**config.mk**
```make
export PLATFORM = ihp-sg13g2
export DESIGN_NAME = seven_seg_scan_mux
export DESIGN_NICKNAME = d
export VERILOG_FILES = /design/src/rtl/seg_disp_pkg.sv /design/src/rtl/seg_scan_timer.sv /design/src/rtl/seven_seg_scan_mux.sv
export SDC_FILE = /design/constraint.sdc
export NUM_CORES = 1
export LEC_CHECK = 0
export BUFFER_PORTS_ARGS = -buffer_cell sg13g2_buf_2
export CORE_ASPECT_RATIO = 0.75
export CORE_MARGIN = 17
export CORE_UTILIZATION = 45
export DETAILED_ROUTE_END_ITERATION = 8
export GPL_ROUTABILITY_DRIVEN = 0
export PLACE_DENSITY = 0.66
export SETUP_SLACK_MARGIN = 0.02
export SLEW_MARGIN = 20
export SYNTH_ARGS = -nofsm -noshare
export SYNTH_HDL_FRONTEND = slang
export SYNTH_SLANG_ARGS = --single-unit
```
**constraint.sdc**
```tcl
create_clock -name clk -period 4.6 [get_ports clk]
set_input_delay 0.69 -clock clk [delete_from_list [all_inputs] [get_ports clk]]
set_output_delay 0.69 -clock clk [all_outputs]
set_load 0.02 [all_outputs]
```
**src/rtl/seg_disp_pkg.sv**
```systemverilog
// Shared constants, scan state encoding and leading-zero blanking helper
// for the multiplexed seven-segment display path.
package seg_disp_pkg;

  localparam logic [3:0] BLANK_NIBBLE = 4'hF;

  // The blanking helper works on a fixed 16-digit frame; callers zero-extend.
  localparam int MAX_DIGITS = 16;
  localparam int MAX_IDX_W  = 4;

  typedef enum logic [0:0] {
    ST_BLANK = 1'b0,
    ST_DRIVE = 1'b1
  } scan_state_e;

  function automatic logic [MAX_DIGITS-1:0] lzb_mask(
    input logic [4*MAX_DIGITS-1:0] value,
    input int                      num_digits
  );
    logic [MAX_DIGITS-1:0] mask;
    logic                  all_zero;
    mask     = '0;
    all_zero = 1'b1;
    for (int k = MAX_DIGITS - 1; k >= 0; k--) begin
      if (k < num_digits) begin
        all_zero = all_zero && (value[4*k +: 4] == 4'h0);
        mask[k]  = all_zero && (k != 0);
      end
    end
    return mask;
  endfunction

endpackage

```
**src/rtl/seg_scan_timer.sv**
```systemverilog
// Scan sequencer: alternates a blanking gap and a drive window per digit
// and walks the digit index, flagging the edge that closes a full frame.
module seg_scan_timer
  import seg_disp_pkg::*;
#(
  parameter int NUM_DIGITS   = 4,
  parameter int REFRESH_DIV  = 50000,
  parameter int BLANK_CYCLES = 16,
  parameter int IDX_W        = (NUM_DIGITS > 1) ? $clog2(NUM_DIGITS) : 1
) (
  input  logic             clk,
  input  logic             rst_n,
  output logic             drive,
  output logic [IDX_W-1:0] idx,
  output logic             wrap
);

  localparam int MAX_CNT = (REFRESH_DIV > BLANK_CYCLES) ? REFRESH_DIV : BLANK_CYCLES;
  localparam int CNT_W   = (MAX_CNT > 1) ? $clog2(MAX_CNT) : 1;

  localparam logic [CNT_W-1:0] DRIVE_LAST = CNT_W'(REFRESH_DIV - 1);
  localparam logic [CNT_W-1:0] BLANK_LAST = CNT_W'(BLANK_CYCLES - 1);
  localparam logic [IDX_W-1:0] IDX_LAST   = IDX_W'(NUM_DIGITS - 1);

  scan_state_e      state_q, state_d;
  logic [CNT_W-1:0] cnt_q, cnt_d;
  logic [IDX_W-1:0] idx_q, idx_d;
  logic             wrap_d;

  always_comb begin
    state_d = state_q;
    cnt_d   = cnt_q;
    idx_d   = idx_q;
    wrap_d  = 1'b0;
    case (state_q)
      ST_BLANK: begin
        if (cnt_q == BLANK_LAST) begin
          state_d = ST_DRIVE;
          cnt_d   = '0;
        end else begin
          cnt_d = cnt_q + 1'b1;
        end
      end
      ST_DRIVE: begin
        if (cnt_q == DRIVE_LAST) begin
          state_d = ST_BLANK;
          cnt_d   = '0;
          // Leaving the last digit closes the frame; this edge is the commit point.
          if (idx_q == IDX_LAST) begin
            idx_d  = '0;
            wrap_d = 1'b1;
          end else begin
            idx_d = idx_q + 1'b1;
          end
        end else begin
          cnt_d = cnt_q + 1'b1;
        end
      end
    endcase
  end

  always_ff @(posedge clk or negedge rst_n) begin
    if (!rst_n) begin
      state_q <= ST_BLANK;
      cnt_q   <= '0;
      idx_q   <= '0;
    end else begin
      state_q <= state_d;
      cnt_q   <= cnt_d;
      idx_q   <= idx_d;
    end
  end

  assign drive = (state_q == ST_DRIVE);
  assign idx   = idx_q;
  assign wrap  = wrap_d;

endmodule

```
**src/rtl/seven_seg_scan_mux.sv**
```systemverilog
// Multi-digit BCD scan multiplexer feeding a seven-segment decoder; new values
// are double-buffered and swapped in only between frames so a frame never tears.
module seven_seg_scan_mux
  import seg_disp_pkg::*;
#(
  parameter int NUM_DIGITS   = 4,
  parameter int REFRESH_DIV  = 50000,
  parameter int BLANK_CYCLES = 16
) (
  input  logic                    clk,
  input  logic                    rst_n,
  input  logic                    load,
  input  logic [4*NUM_DIGITS-1:0] bcd_in,
  input  logic                    lzb_en,
  output logic                    load_ready,
  output logic [3:0]              digit_bin,
  output logic [NUM_DIGITS-1:0]   digit_sel_n,
  output logic                    frame_done
);

  localparam int IDX_W = (NUM_DIGITS > 1) ? $clog2(NUM_DIGITS) : 1;

  logic             drive;
  logic [IDX_W-1:0] idx;
  logic             wrap;

  seg_scan_timer #(
    .NUM_DIGITS  (NUM_DIGITS),
    .REFRESH_DIV (REFRESH_DIV),
    .BLANK_CYCLES(BLANK_CYCLES),
    .IDX_W       (IDX_W)
  ) u_timer (
    .clk  (clk),
    .rst_n(rst_n),
    .drive(drive),
    .idx  (idx),
    .wrap (wrap)
  );

  logic [4*NUM_DIGITS-1:0] pending_q, pending_d;
  logic                    pending_valid_q, pending_valid_d;
  logic [4*NUM_DIGITS-1:0] display_q, display_d;
  logic                    frame_done_q, frame_done_d;
  logic                    lzb_q, lzb_d;

  always_comb begin
    pending_d       = pending_q;
    pending_valid_d = pending_valid_q;
    display_d       = display_q;
    frame_done_d    = wrap;
    lzb_d           = lzb_en;
    if (load && !pending_valid_q) begin
      pending_d       = bcd_in;
      pending_valid_d = 1'b1;
    end
    if (wrap && pending_valid_q) begin
      display_d       = pending_q;
      pending_valid_d = 1'b0;
    end
  end

  always_ff @(posedge clk or negedge rst_n) begin
    if (!rst_n) begin
      pending_q       <= '0;
      pending_valid_q <= 1'b0;
      display_q       <= '0;
      frame_done_q    <= 1'b0;
      lzb_q           <= 1'b0;
    end else begin
      pending_q       <= pending_d;
      pending_valid_q <= pending_valid_d;
      display_q       <= display_d;
      frame_done_q    <= frame_done_d;
      lzb_q           <= lzb_d;
    end
  end

  // Outputs decode registered state only; lzb_en is registered to keep inputs off the output path.
  logic [4*MAX_DIGITS-1:0] display_ext;
  logic [MAX_DIGITS-1:0]   blank_vec;
  logic [MAX_IDX_W-1:0]    idx_ext;
  logic [3:0]              cur_nibble;
  logic                    cur_blank;

  always_comb begin
    display_ext                   = '0;
    display_ext[4*NUM_DIGITS-1:0] = display_q;
    idx_ext                       = MAX_IDX_W'(idx);
    blank_vec                     = lzb_mask(display_ext, NUM_DIGITS);
    cur_nibble                    = display_ext[{idx_ext, 2'b00} +: 4];
    cur_blank                     = lzb_q && blank_vec[idx_ext];
  end

  always_comb begin
    digit_sel_n = '1;
    digit_bin   = BLANK_NIBBLE;
    if (drive) begin
      digit_sel_n[idx] = 1'b0;
      digit_bin        = cur_blank ? BLANK_NIBBLE : cur_nibble;
    end
  end

  assign load_ready = !pending_valid_q;
  assign frame_done = frame_done_q;

endmodule

```
### Word level (Yosys, flattened, before mapping)

Index checks and enable logic that the tools add are counted.

* flip-flop bits (word level): 54
* bits in latches: 0
* bits in writable memories: 0
* memory bits (read-only): 0
* bits of input ports: 20
* logic and storage cells: 50
* memories: 0

* add/subtract/negate cells: 2
* $mul: 0
* div/mod/pow operators: 0
* magnitude comparators: 3
* equal/unequal tests: 3
* shifts and indexed selects: 1
* mux-type cells: 19
* bitwise gates (word level): 2
* reductions and logical operators: 12

Operators by type and width (number)
* 64-bit by 5-bit indexed part select with 4-bit output: 1
* 16-bit 2-to-1 mux: 2
* 16-bit one-hot mux with 2 select lines: 1
* 16-bit by 1-bit adder with 16-bit output, second input constant: 1
* 16-bit == test, second input constant: 1
* 16-bit by 4-bit == test with 1-bit output, second input constant: 1
* 4-bit zero test: 3
* 4-bit 2-to-1 mux: 3
* 1-bit 2-to-1 mux: 9
* 1-bit logical AND: 6
* 2-bit by 5-bit < comparator with 1-bit output, second input constant: 1
* 4-bit inverter: 1
* 2-bit by 3-bit < comparator with 1-bit output, second input constant: 1
* 2-bit by 1-bit adder with 2-bit output, second input constant: 1
* 1-bit binary-select mux with 2-bit select: 1
* 1-bit demux with 2-bit select: 1
* 2-bit == test, second input constant: 1
* 2-bit by 1-bit >= comparator with 1-bit output, second input constant: 1
* 2-bit 2-to-1 mux: 1
* 1-bit one-hot mux with 2 select lines: 1
* 2-bit AND reduction: 1
* 2-bit nonzero test: 1
* 1-bit zero test: 1
* 1-bit inverter: 1

### Longest topological paths before layout

Gate-level depths: netlist of the first run.

* depth in word-level cells: 8
* gate-level depth with buffers: 5
* gate-level depth less buffers: 4

### Hierarchy

A second synthesis of the first run with hierarchy kept.

* cells, all modules: 178
* area, all modules: 4380.0 um^2

By module, submodules not included
* seven_seg_scan_mux: instances 1, cells an instance 97, area an instance 2779.7 um^2, seq. area each 1714.6 um^2
* seg_scan_timer: instances 1, cells an instance 81, area an instance 1600.3 um^2, seq. area each 930.8 um^2

### Worst setup path after synthesis of the first run

Ideal clock, no wire load.

* path kind: reg-to-reg
* start: register u_timer.idx_q[1], in the netlist u_timer.idx[1]
* end: register display_q[10]
* library setup time: 122 ps
* arrival: 1425 ps
* setup slack: 3053 ps
* stages on the path, launching flop included: 6
* clock period less this slack: 1547 ps
* path through: dfrbpq_1 buf_1 nand3_1 nor4_2 buf_8 mux2_1

* word-level cells in the longest chain between the ends: 5

RTL lines
* start: declaration: RTL line seg_scan_timer.sv:27 `logic [IDX_W-1:0] idx_q, idx_d;`
* start signal: assignment: RTL line seg_scan_timer.sv:70 `idx_q <= idx_d;`
* 2-bit == test: RTL line seg_scan_timer.sv:49 `if (idx_q == IDX_LAST) begin`
* 1-bit 2-to-1 mux: RTL line seg_scan_timer.sv:49
* 1-bit 2-to-1 mux: RTL line seg_scan_timer.sv:45 `if (cnt_q == DRIVE_LAST) begin`
* 1-bit 2-to-1 mux: RTL line seg_scan_timer.sv:35 `case (state_q)`
* 1-bit logical AND: RTL line seven_seg_scan_mux.sv:56 `if (wrap && pending_valid_q) begin`
* end signal: assignment: RTL line seven_seg_scan_mux.sv:72 `display_q <= display_d;`
* end: declaration: RTL line seven_seg_scan_mux.sv:42 `logic [4*NUM_DIGITS-1:0] display_q, display_d;`

No other way between the ends.
A chain may end at the register's enable or synchronous reset.

### Final worst setup path of the first run

* start: register u_timer.idx_q[1], in the netlist u_timer.idx[1]
* end: output port digit_bin[3]

* word-level cells in the longest chain between the ends: 5
* elaborated cells between the ends (all ways): 6
* those cells by class: shift: 1; mux: 4; reduce/logical: 1

RTL lines
* branches (longest 3 deep; another with 64-bit by 5-bit indexed part select with 4-bit output)
* 4-bit 2-to-1 mux (*): RTL line seven_seg_scan_mux.sv:99 `digit_bin = cur_blank ? BLANK_NIBBLE : cur_nibble;`
* 4-bit 2-to-1 mux (*): RTL line seven_seg_scan_mux.sv:97 `if (drive) begin`
* end: declaration: RTL line seven_seg_scan_mux.sv:16 `output logic [3:0] digit_bin,`

Mark *: on every way between the ends. The select of a mux whose other input is x is not followed.

==> results of run 1 <==
## worst max-delay path: stages (launching register included)
cell and delay [ns]:
dfrbpq_1 0.26, buf_1 0.23, mux4_1 0.29, nand3b_1 0.11, buf_2 0.12
## cell usage in the layout, fill, tap and decap left out
master	count
nor4_1	7
nand2b_1	2
buf_4	9
a21o_1	1
buf_2	29
nor2b_1	1
o21ai_1	2
nor4_2	2
inv_1	7
nand2_1	9
nand3b_1	4
and2_1	2
buf_1	15
dfrbpq_1	54
xor2_1	6
or2_1	1
xnor2_1	11
or4_1	1
nand4_1	7
nand3_1	8
nor2_1	9
nor3_1	5
mux4_1	4
mux2_1	32
a21oi_1	1
and4_2	1
## metrics by stage
step	instances	utilization, %
after floorplan	180	-
after global placement	219	51.87
after detailed placement	219	51.87
after CTS	230	53.45
after global routing	230	53.45
final	230	53.45
## power by group through the flow
stage	Sequential, uW	Combinational [uW]	Clock (uW)
6_report	637	16.4	169
5_1_grt	636	18.1	193
4_1_cts	637	16.6	174
3_5_place_dp	646	16.5	0
3_3_place_gp	645	15.7	0
2_1_floorplan	645	3.63	0
## cells in the mapped netlist
cell	count	area, um2
nor2_1	9	65.32
a21oi_1	1	9.072
nand2_1	9	65.32
nor4_1	7	76.20
nor2b_1	1	9.072
o21ai_1	2	18.14
nor4_2	2	43.55
buf_8	1	23.59
mux4_1	4	152.4
or4_1	1	14.52
xor2_1	6	87.09
mux2_1	32	580.6
or2_1	1	9.072
a21o_1	1	12.70
and4_2	1	16.33
nand3b_1	4	50.80
nand2b_1	2	18.14
xnor2_1	11	159.7
nand4_1	7	76.20
nor3_1	5	45.36
and2_1	2	18.14
dfrbpq_1	54	2645
nand3_1	8	72.58
buf_1	4	29.03
inv_1	5	27.22
## state kept, by name, summed over array words and instances (netlist names)
register	cells
display_q	16
pending_q	16
u_timer.cnt_q	16
u_timer.idx	2
frame_done	1
lzb_q	1
pending_valid_q	1
u_timer.drive	1
## final cells by class
type,count,area [um2]
clock buffers,9,130.6
inverters,5,27.22
repair buffers,44,372.0
clock inverters,2,10.89
multi-input cells,116,1600
flip-flops and latches,54,2645
fillers,470,4168
## per-layer routing
layer	GRT usage, %	vias to the layer above	wire (um)	part of all wire, %
Metal5	0	-	0	0
Metal4	0	0	43	0.64
Metal2	13.01	676	3399	50
Metal3	10.12	14	3320	49
Metal1	-	793	-	-
## how the worst min path moves through the flow
stage / start / to / cells after the start
2_1_floorplan: u_timer.cnt_q[3] / u_timer.cnt_q[3] / 1
3_3_place_gp: u_timer.cnt_q[3] / u_timer.cnt_q[3] / 1
4_1_cts: u_timer.cnt_q[3] / u_timer.cnt_q[3] / 1
3_5_place_dp: u_timer.cnt_q[3] / u_timer.cnt_q[3] / 1
6_report: u_timer.cnt_q[3] / u_timer.cnt_q[3] / 1
5_1_grt: u_timer.cnt_q[3] / u_timer.cnt_q[3] / 1
## kinds of logic after synthesis
logic type      Yosys count
compound gates            4
xor+xnor                 17
buf+inv                  10
flops                    54
mux                      36
simple gates             59
==> flow_summary.yaml, run 1 <==
outcome:
  outcome: "finished, final reports clean"
cells_and_area:
  nNetsFinal: 250
  design_area_mm2: 0.004786
  drive_above_1_share_pct: 17.83
  syn2layout_area_growth_pct: 10.65
  diodes: 0
pwr:
  p_sw_share_pct: 12.91
  switchingPower_uw: 106.1
  p_clk_share_pct: 20.5
  power_frac_seq_pct: 77.5
  p_int_uw: 715.8
  total_leakage_power_uw: 0.2854
  ir_drop_mv: 1.586
  power.share.combinational_pct: 2.0
  power_uw: 822.2
  powerDensity_mw_per_mm2: 171.8
routing:
  drt_iter0_markers: 61
  wl_um: 6763
  drc: 0
  viasPerCell: 6.448
  wl_per_cell_um: 29.40
  vias: 1483
  drtPass1Iterations: 4
  postRouteAntennaNets: 0
timing:
  holdWs_ns: 0.2942
  finalHoldViolCount: 0
  fin_skew_ns: 0.005873
  tightest_slew_ns: 0.4950
  final-max-slew-violation-count: 0
  setup_viol: 0
  max_freq_mhz: 519.1
  rsz0062_at_grt: "false"
  post-route-period-util_pct: 41.88
  post-route-worst-setup-slack_ns: 2.674
  relSlewSlack_pct: 80.26
  drv_fanout: 0
  finalCriticalPeriod_ns: 1.926
  finalSetupTns_ns: 0
clocking:
  clock_latency_ns: 0.24
  postCtsSetupBuffers: 0
  cts_tree: "done"
  htree_levels: 3
  clock-sinks: 54
  cts_resized: 0
  cts_root_buffer: "buf_4"
  numCtsBuffers: 9
  path_clk_slew_ns: 0.05
  cts_buffer_depth: 2
  cts_hold_buffers: 0
synthesis:
  synth_warnings: 1
  synth_compound_area_share_pct: 0.9228
  synth-simple-area-share_pct: 13.42
  synth_cell_types: 25
  synth_area_mm2: 0.004326
  synth_comb_area_leader: "multiplexers"
  syn_inst: 180
  synthMuxAreaShare_pct: 16.95
  synth.yosys.seq_area_share_pct: 61.16
  synth_xor_area_share_pct: 5.705
  synth-seq-cells: 54
  syn_avg_cell_area_um2: 24.03
  synth_nets: 200
critical_path:
  setup.worst_path.end_class: "primary output"
  startpoint: "u_timer.idx[1]"
  crit_fanout: 7
  crit_required_ns: 3.91
  r2r-end: "display_q[9]"
  worstSetupStartpointType: "flop"
  rr_startpoint: "u_timer.cnt_q[0]"
  arrival_ns: 1.24
  r2r_slack_ns: 3.01
  r2r_cells: 5
  cp-endpoint: "digit_bin[3]"
  crit_type: "reg -> out"
die:
  dieArea_mm2: 0.01750
  num_io_pins: 30
  die_h_um: 118.9
  rows: 21
  tap_cells: 0
  start_util_pct: 48.31
  coreArea_mm2: 0.008954
  die_w_um: 147.2
global_route:
  antenna_found_initial: 0
  grt_pass1_vias: 1678
  grt_pass1_wl_um: 10970
  grt_max_degree: 9
  grt-ovfl-total: 0
  groute.usage.overall_pct: 5.706
placement:
  dp_slack_ns: 2.803
  numPortBuffers: 29
  dpl.hpwl_um: 5376
  place_area_mm2: 0.004645
min_path:
  hold_path.class: "reg -> reg"
run:
  drv_cap: 0
Note: power is estimated with default switching activity, not from simulation.
==> inputs of run 2 (changes only) <==
==> constraint.sdc (replaced) <==
create_clock -name clk -period 1.9 [get_ports clk]
set_input_delay 0.285 -clock clk [delete_from_list [all_inputs] [get_ports clk]]
set_output_delay 0.285 -clock clk [all_outputs]
set_load 0.02 [all_outputs]
==> run 2 against run 1 <==
  * Sequential power is 140% higher
  * Highest routed layer unchanged
  * Largest power group unchanged
  * Final area is 0.34% higher
  * Global-route usage is 0.10 points lower
  * Clock power is 140% higher
==> flow_summary.yaml, run 2 (synthesis results as in run 1) <==
outcome:
  outcome: "finished, final reports clean"
die:
  die_w_um: 147.2
  dieArea_mm2: 0.01750
  tap_cells: 0
  num_io_pins: 30
  die_h_um: 118.9
  rows: 21
  start_util_pct: 48.31
  coreArea_mm2: 0.008954
placement:
  dpl.hpwl_um: 5333
  place_area_mm2: 0.004661
  numPortBuffers: 29
  dp_slack_ns: 0.3336
global_route:
  groute.usage.overall_pct: 5.602
  grt_max_degree: 9
  grt-ovfl-total: 0
  antenna_found_initial: 0
  grt_pass1_vias: 1679
  grt_pass1_wl_um: 10970
clocking:
  clock-sinks: 54
  cts_root_buffer: "buf_4"
  postCtsSetupBuffers: 0
  cts_buffer_depth: 2
  cts_hold_buffers: 0
  path_clk_slew_ns: 0.05
  htree_levels: 3
  clock_latency_ns: 0.23
  numCtsBuffers: 9
  cts_resized: 0
  cts_tree: "done"
timing:
  setup_viol: 0
  drv_fanout: 0
  max_freq_mhz: 636.9
  fin_skew_ns: 0.003993
  post-route-period-util_pct: 82.64
  post-route-worst-setup-slack_ns: 0.3299
  relSlewSlack_pct: 87.03
  tightest_slew_ns: 0.3251
  holdWs_ns: 0.1432
  final-max-slew-violation-count: 0
  finalHoldViolCount: 0
  finalCriticalPeriod_ns: 1.570
  rsz0062_at_grt: "false"
  finalSetupTns_ns: 0
routing:
  drtPass1Iterations: 4
  postRouteAntennaNets: 0
  viasPerCell: 6.608
  drc: 0
  drt_iter0_markers: 45
  wl_um: 6735
  vias: 1533
  wl_per_cell_um: 29.03
critical_path:
  arrival_ns: 1.68
  crit_fanout: 8
  worstSetupStartpointType: "flop"
  setup.worst_path.end_class: "flop"
  crit_type: "reg -> reg"
  crit_required_ns: 2.01
  r2r_cells: 5
cells_and_area:
  syn2layout_area_growth_pct: 11.03
  nNetsFinal: 252
  diodes: 0
  design_area_mm2: 0.004803
  final_common_cell: "dfrbpq_1"
  final_cell_mix: "dfrbpq_1, mux2_1, buf_2, buf_1, xnor2_1"
  reg.largest.list: "display_q: 16 flops, pending_q: 16 flops, u_timer.cnt_q: 16 flops"
  drive_above_1_share_pct: 18.10
pwr:
  powerDensity_mw_per_mm2: 415.3
  total_leakage_power_uw: 0.2869
  power_uw: 1994
  ir_drop_mv: 2.588
run:
  drv_cap: 0
min_path:
  hold_path.class: "in -> reg"
  min_delay_path_depth: 1
## run 2: final timing paths
path	from	end	slack [ns]
max in group asynchronous	rst_n	u_timer.cnt_q[15]	1.10
hold reg to reg	u_timer.cnt_q[3]	u_timer.cnt_q[3]	0.31
setup / recovery	u_timer.cnt_q[0]	display_q[14]	0.33
hold / removal	lzb_en	lzb_q	0.14
setup reg to reg	u_timer.cnt_q[0]	display_q[14]	0.33
min in group asynchronous	rst_n	pending_q[7]	0.27
## run 2: area by class of cell
type / count / area (um2)
clock buffers: 9 / 130.6
clock inverters: 2 / 10.89
fillers: 469 / 4151
inverters: 5 / 27.22
multi-input cells: 116 / 1600
flip-flops and latches: 54 / 2645
repair buffers: 46 / 388.3
## run 2: through the flow
step	instances	utilization, %
after global routing	232	53.64
after floorplan	180	-
final	232	53.64
after global placement	221	52.06
after CTS	232	53.64
after detailed placement	221	52.06
## run 2: report_power, final
part	internal, uW	switching [uW]
Sequential	1540	6.73
Clock	178	234
Combinational	20.0	19.8
## run 2: metal layers
layer	track usage, %	part of all wire, %	routed length [um]
Metal2	13.51	50	3390
Metal3	9.378	48	3260
Metal4	0	1.2	84
Metal5	0	0	0
## run 2: critical path, cell delays in order, from the launching register on
cell and delay [ns]:
dfrbpq_1 0.26, and4_2 0.24, nand4_1 0.28, nor4_2 0.23, buf_1 0.24, mux2_1 0.21
==> inputs of run 3 (changes only) <==
==> constraint.sdc (replaced) <==
create_clock -name clk -period 1.6 [get_ports clk]
set_input_delay 0.24 -clock clk [delete_from_list [all_inputs] [get_ports clk]]
set_output_delay 0.24 -clock clk [all_outputs]
set_load 0.02 [all_outputs]
==> run 3 against run 2 <==
  * Routed wire length is 0.49% higher
  * Clock power is 17% higher
  * Final cell count is 2.2% higher
  * Final area is 1.4% higher
  * Die area stayed put
  * Global-route usage is 0.081 points higher
==> flow_summary.yaml, run 3 (synthesis results as in run 1) <==
cells_and_area:
  diodes: 0
  final_cell_mix: "dfrbpq_1, mux2_1, buf_2, buf_1, xnor2_1"
  fillCellCount: 466
  nNetsFinal: 257
  multi_input_area_mm2: 0.001600
  syn2layout_area_growth_pct: 12.63
  reg.largest.list: "display_q: 16 flops, pending_q: 16 flops, u_timer.cnt_q: 16 flops"
  register_area_mm2: 0.002645
  final_common_cell: "dfrbpq_1"
  utilization_pct: 54.41
  drive_above_1_share_pct: 18.57
routing:
  drc: 0
  wl_per_cell_um: 28.56
  drtPass1Iterations: 4
  viasPerCell: 6.418
  drt_iter0_markers: 54
  postRouteAntennaNets: 0
  wl_um: 6768
  vias: 1521
clocking:
  cts_buffer_depth: 2
  htree_levels: 3
  cts_resized: 0
  cts_hold_buffers: 0
  numCtsBuffers: 9
  cts_root_buffer: "buf_4"
  clock_latency_ns: 0.24
  postCtsSetupBuffers: 0
  path_clk_slew_ns: 0.05
  cts_tree: "done"
  clock-sinks: 54
global_route:
  grt_pass1_wl_um: 10900
  grt-ovfl-total: 0
  grt_use_metal2_pct: 12.72
  metal3_usage_pct: 10.26
  grt.busiest_layer: "Metal2"
  antenna_found_initial: 0
  grt_pass1_vias: 1711
  groute.usage.overall_pct: 5.683
  use_metal4_pct: 0
  grt_max_degree: 9
timing:
  finalSetupTns_ns: 0
  setup_viol: 0
  post-route-period-util_pct: 89.38
  final-max-slew-violation-count: 0
  fin_skew_ns: 0.009013
  post-route-worst-setup-slack_ns: 0.1699
  drv_fanout: 0
  max_freq_mhz: 699.3
  tightest_slew_ns: 0.3460
  finalHoldViolCount: 0
  rsz0062_at_grt: "false"
  finalCriticalPeriod_ns: 1.430
  relSlewSlack_pct: 86.20
pwr:
  total_leakage_power_uw: 0.2828
  powerDensity_mw_per_mm2: 485.2
  ir_drop_mv: 9.223
  power_uw: 2364
min_path:
  hold_path.class: "in -> reg"
  hp-start: "lzb_en"
critical_path:
  crit_fanout: 8
  cp_top_family: "simple AND/OR/NAND/NOR gates"
  crit_required_ns: 1.72
  path_buf_inv: 1
  crit_chain: "nor4_2 -> nand4_1 -> nor4_2 -> buf_8 -> mux2_1"
  arrival_ns: 1.55
  setup.worst_path.end_class: "flop"
  cpMostUsedCell: "nor4_2"
  r2r_slack_ns: 0.17
  slowest_delay_ns: 0.33
  worstSetupStartpointType: "flop"
  rr_startpoint: "u_timer.cnt_q[4]"
  startpoint: "u_timer.cnt_q[4]"
  critPathSlowestCell: "nor4_2"
  crit_type: "reg -> reg"
die:
  coreArea_mm2: 0.008954
  rows: 21
  start_util_pct: 48.31
  num_io_pins: 30
  dieArea_mm2: 0.01750
  tap_cells: 0
  die_w_um: 147.2
  die_h_um: 118.9
placement:
  dp_slack_ns: 0.1805
  numPortBuffers: 29
  dpl.hpwl_um: 5375
run:
  drv_cap: 0
outcome:
  outcome: "finished, final reports clean"
run 3: changes by cell type in the layout (fill, tap and decap cells not counted):
cell / previous run / this run
buf_8: 0 / 2
buf_1: 16 / 19
run 3: worst reg2reg max path, stage by stage (launching register included):
cell      delay [ns]
dfrbpq_1        0.25
nor4_2          0.20
nand4_1         0.19
nor4_2          0.33
buf_8           0.18
mux2_1          0.16
run 3: cell type report:
class                   instances  area share, %
clock buffers                   9          2.682
clock inverters                 2         0.2235
inverters                       5         0.5587
multi-input cells             116          32.85
flip-flops and latches         54          54.30
repair buffers                 51          9.385
run 3: path summary, 6_finish.rpt:
kind	to	cells past startpoint
min in group asynchronous	display_q[14]	2
min	lzb_q	1
max	display_q[1]	5
max reg2reg	display_q[1]	5
min reg2reg	u_timer.cnt_q[3]	1
max in group asynchronous	u_timer.cnt_q[2]	3
run 3: stage by stage:
stage                     cell area (um2)  hold WS, ns  instances
after floorplan                      4326       0.2691        180
after global placement               4730       0.2844        226
after detailed placement             4730       0.2878        226
after CTS                            4872      0.08214        237
after global routing                 4872      0.05773        237
final                                4872      0.09599        237
run 3: routing by layer:
metal | wire length, um | part of all wire, % | up-vias
Metal1 | - | - | 809
Metal4 | 11 | 0.16 | 0
Metal2 | 3349 | 49 | 704
Metal5 | 0 | 0 | -
Metal3 | 3407 | 50 | 8
run 3: where the power goes:
part | switching (uW) | total, uW | internal (uW)
logic | 24.3 | 49.1 | 24.7
registers | 8.02 | 1830 | 1820
clock network | 272 | 483 | 211
total | 304 | 2360 | 2060
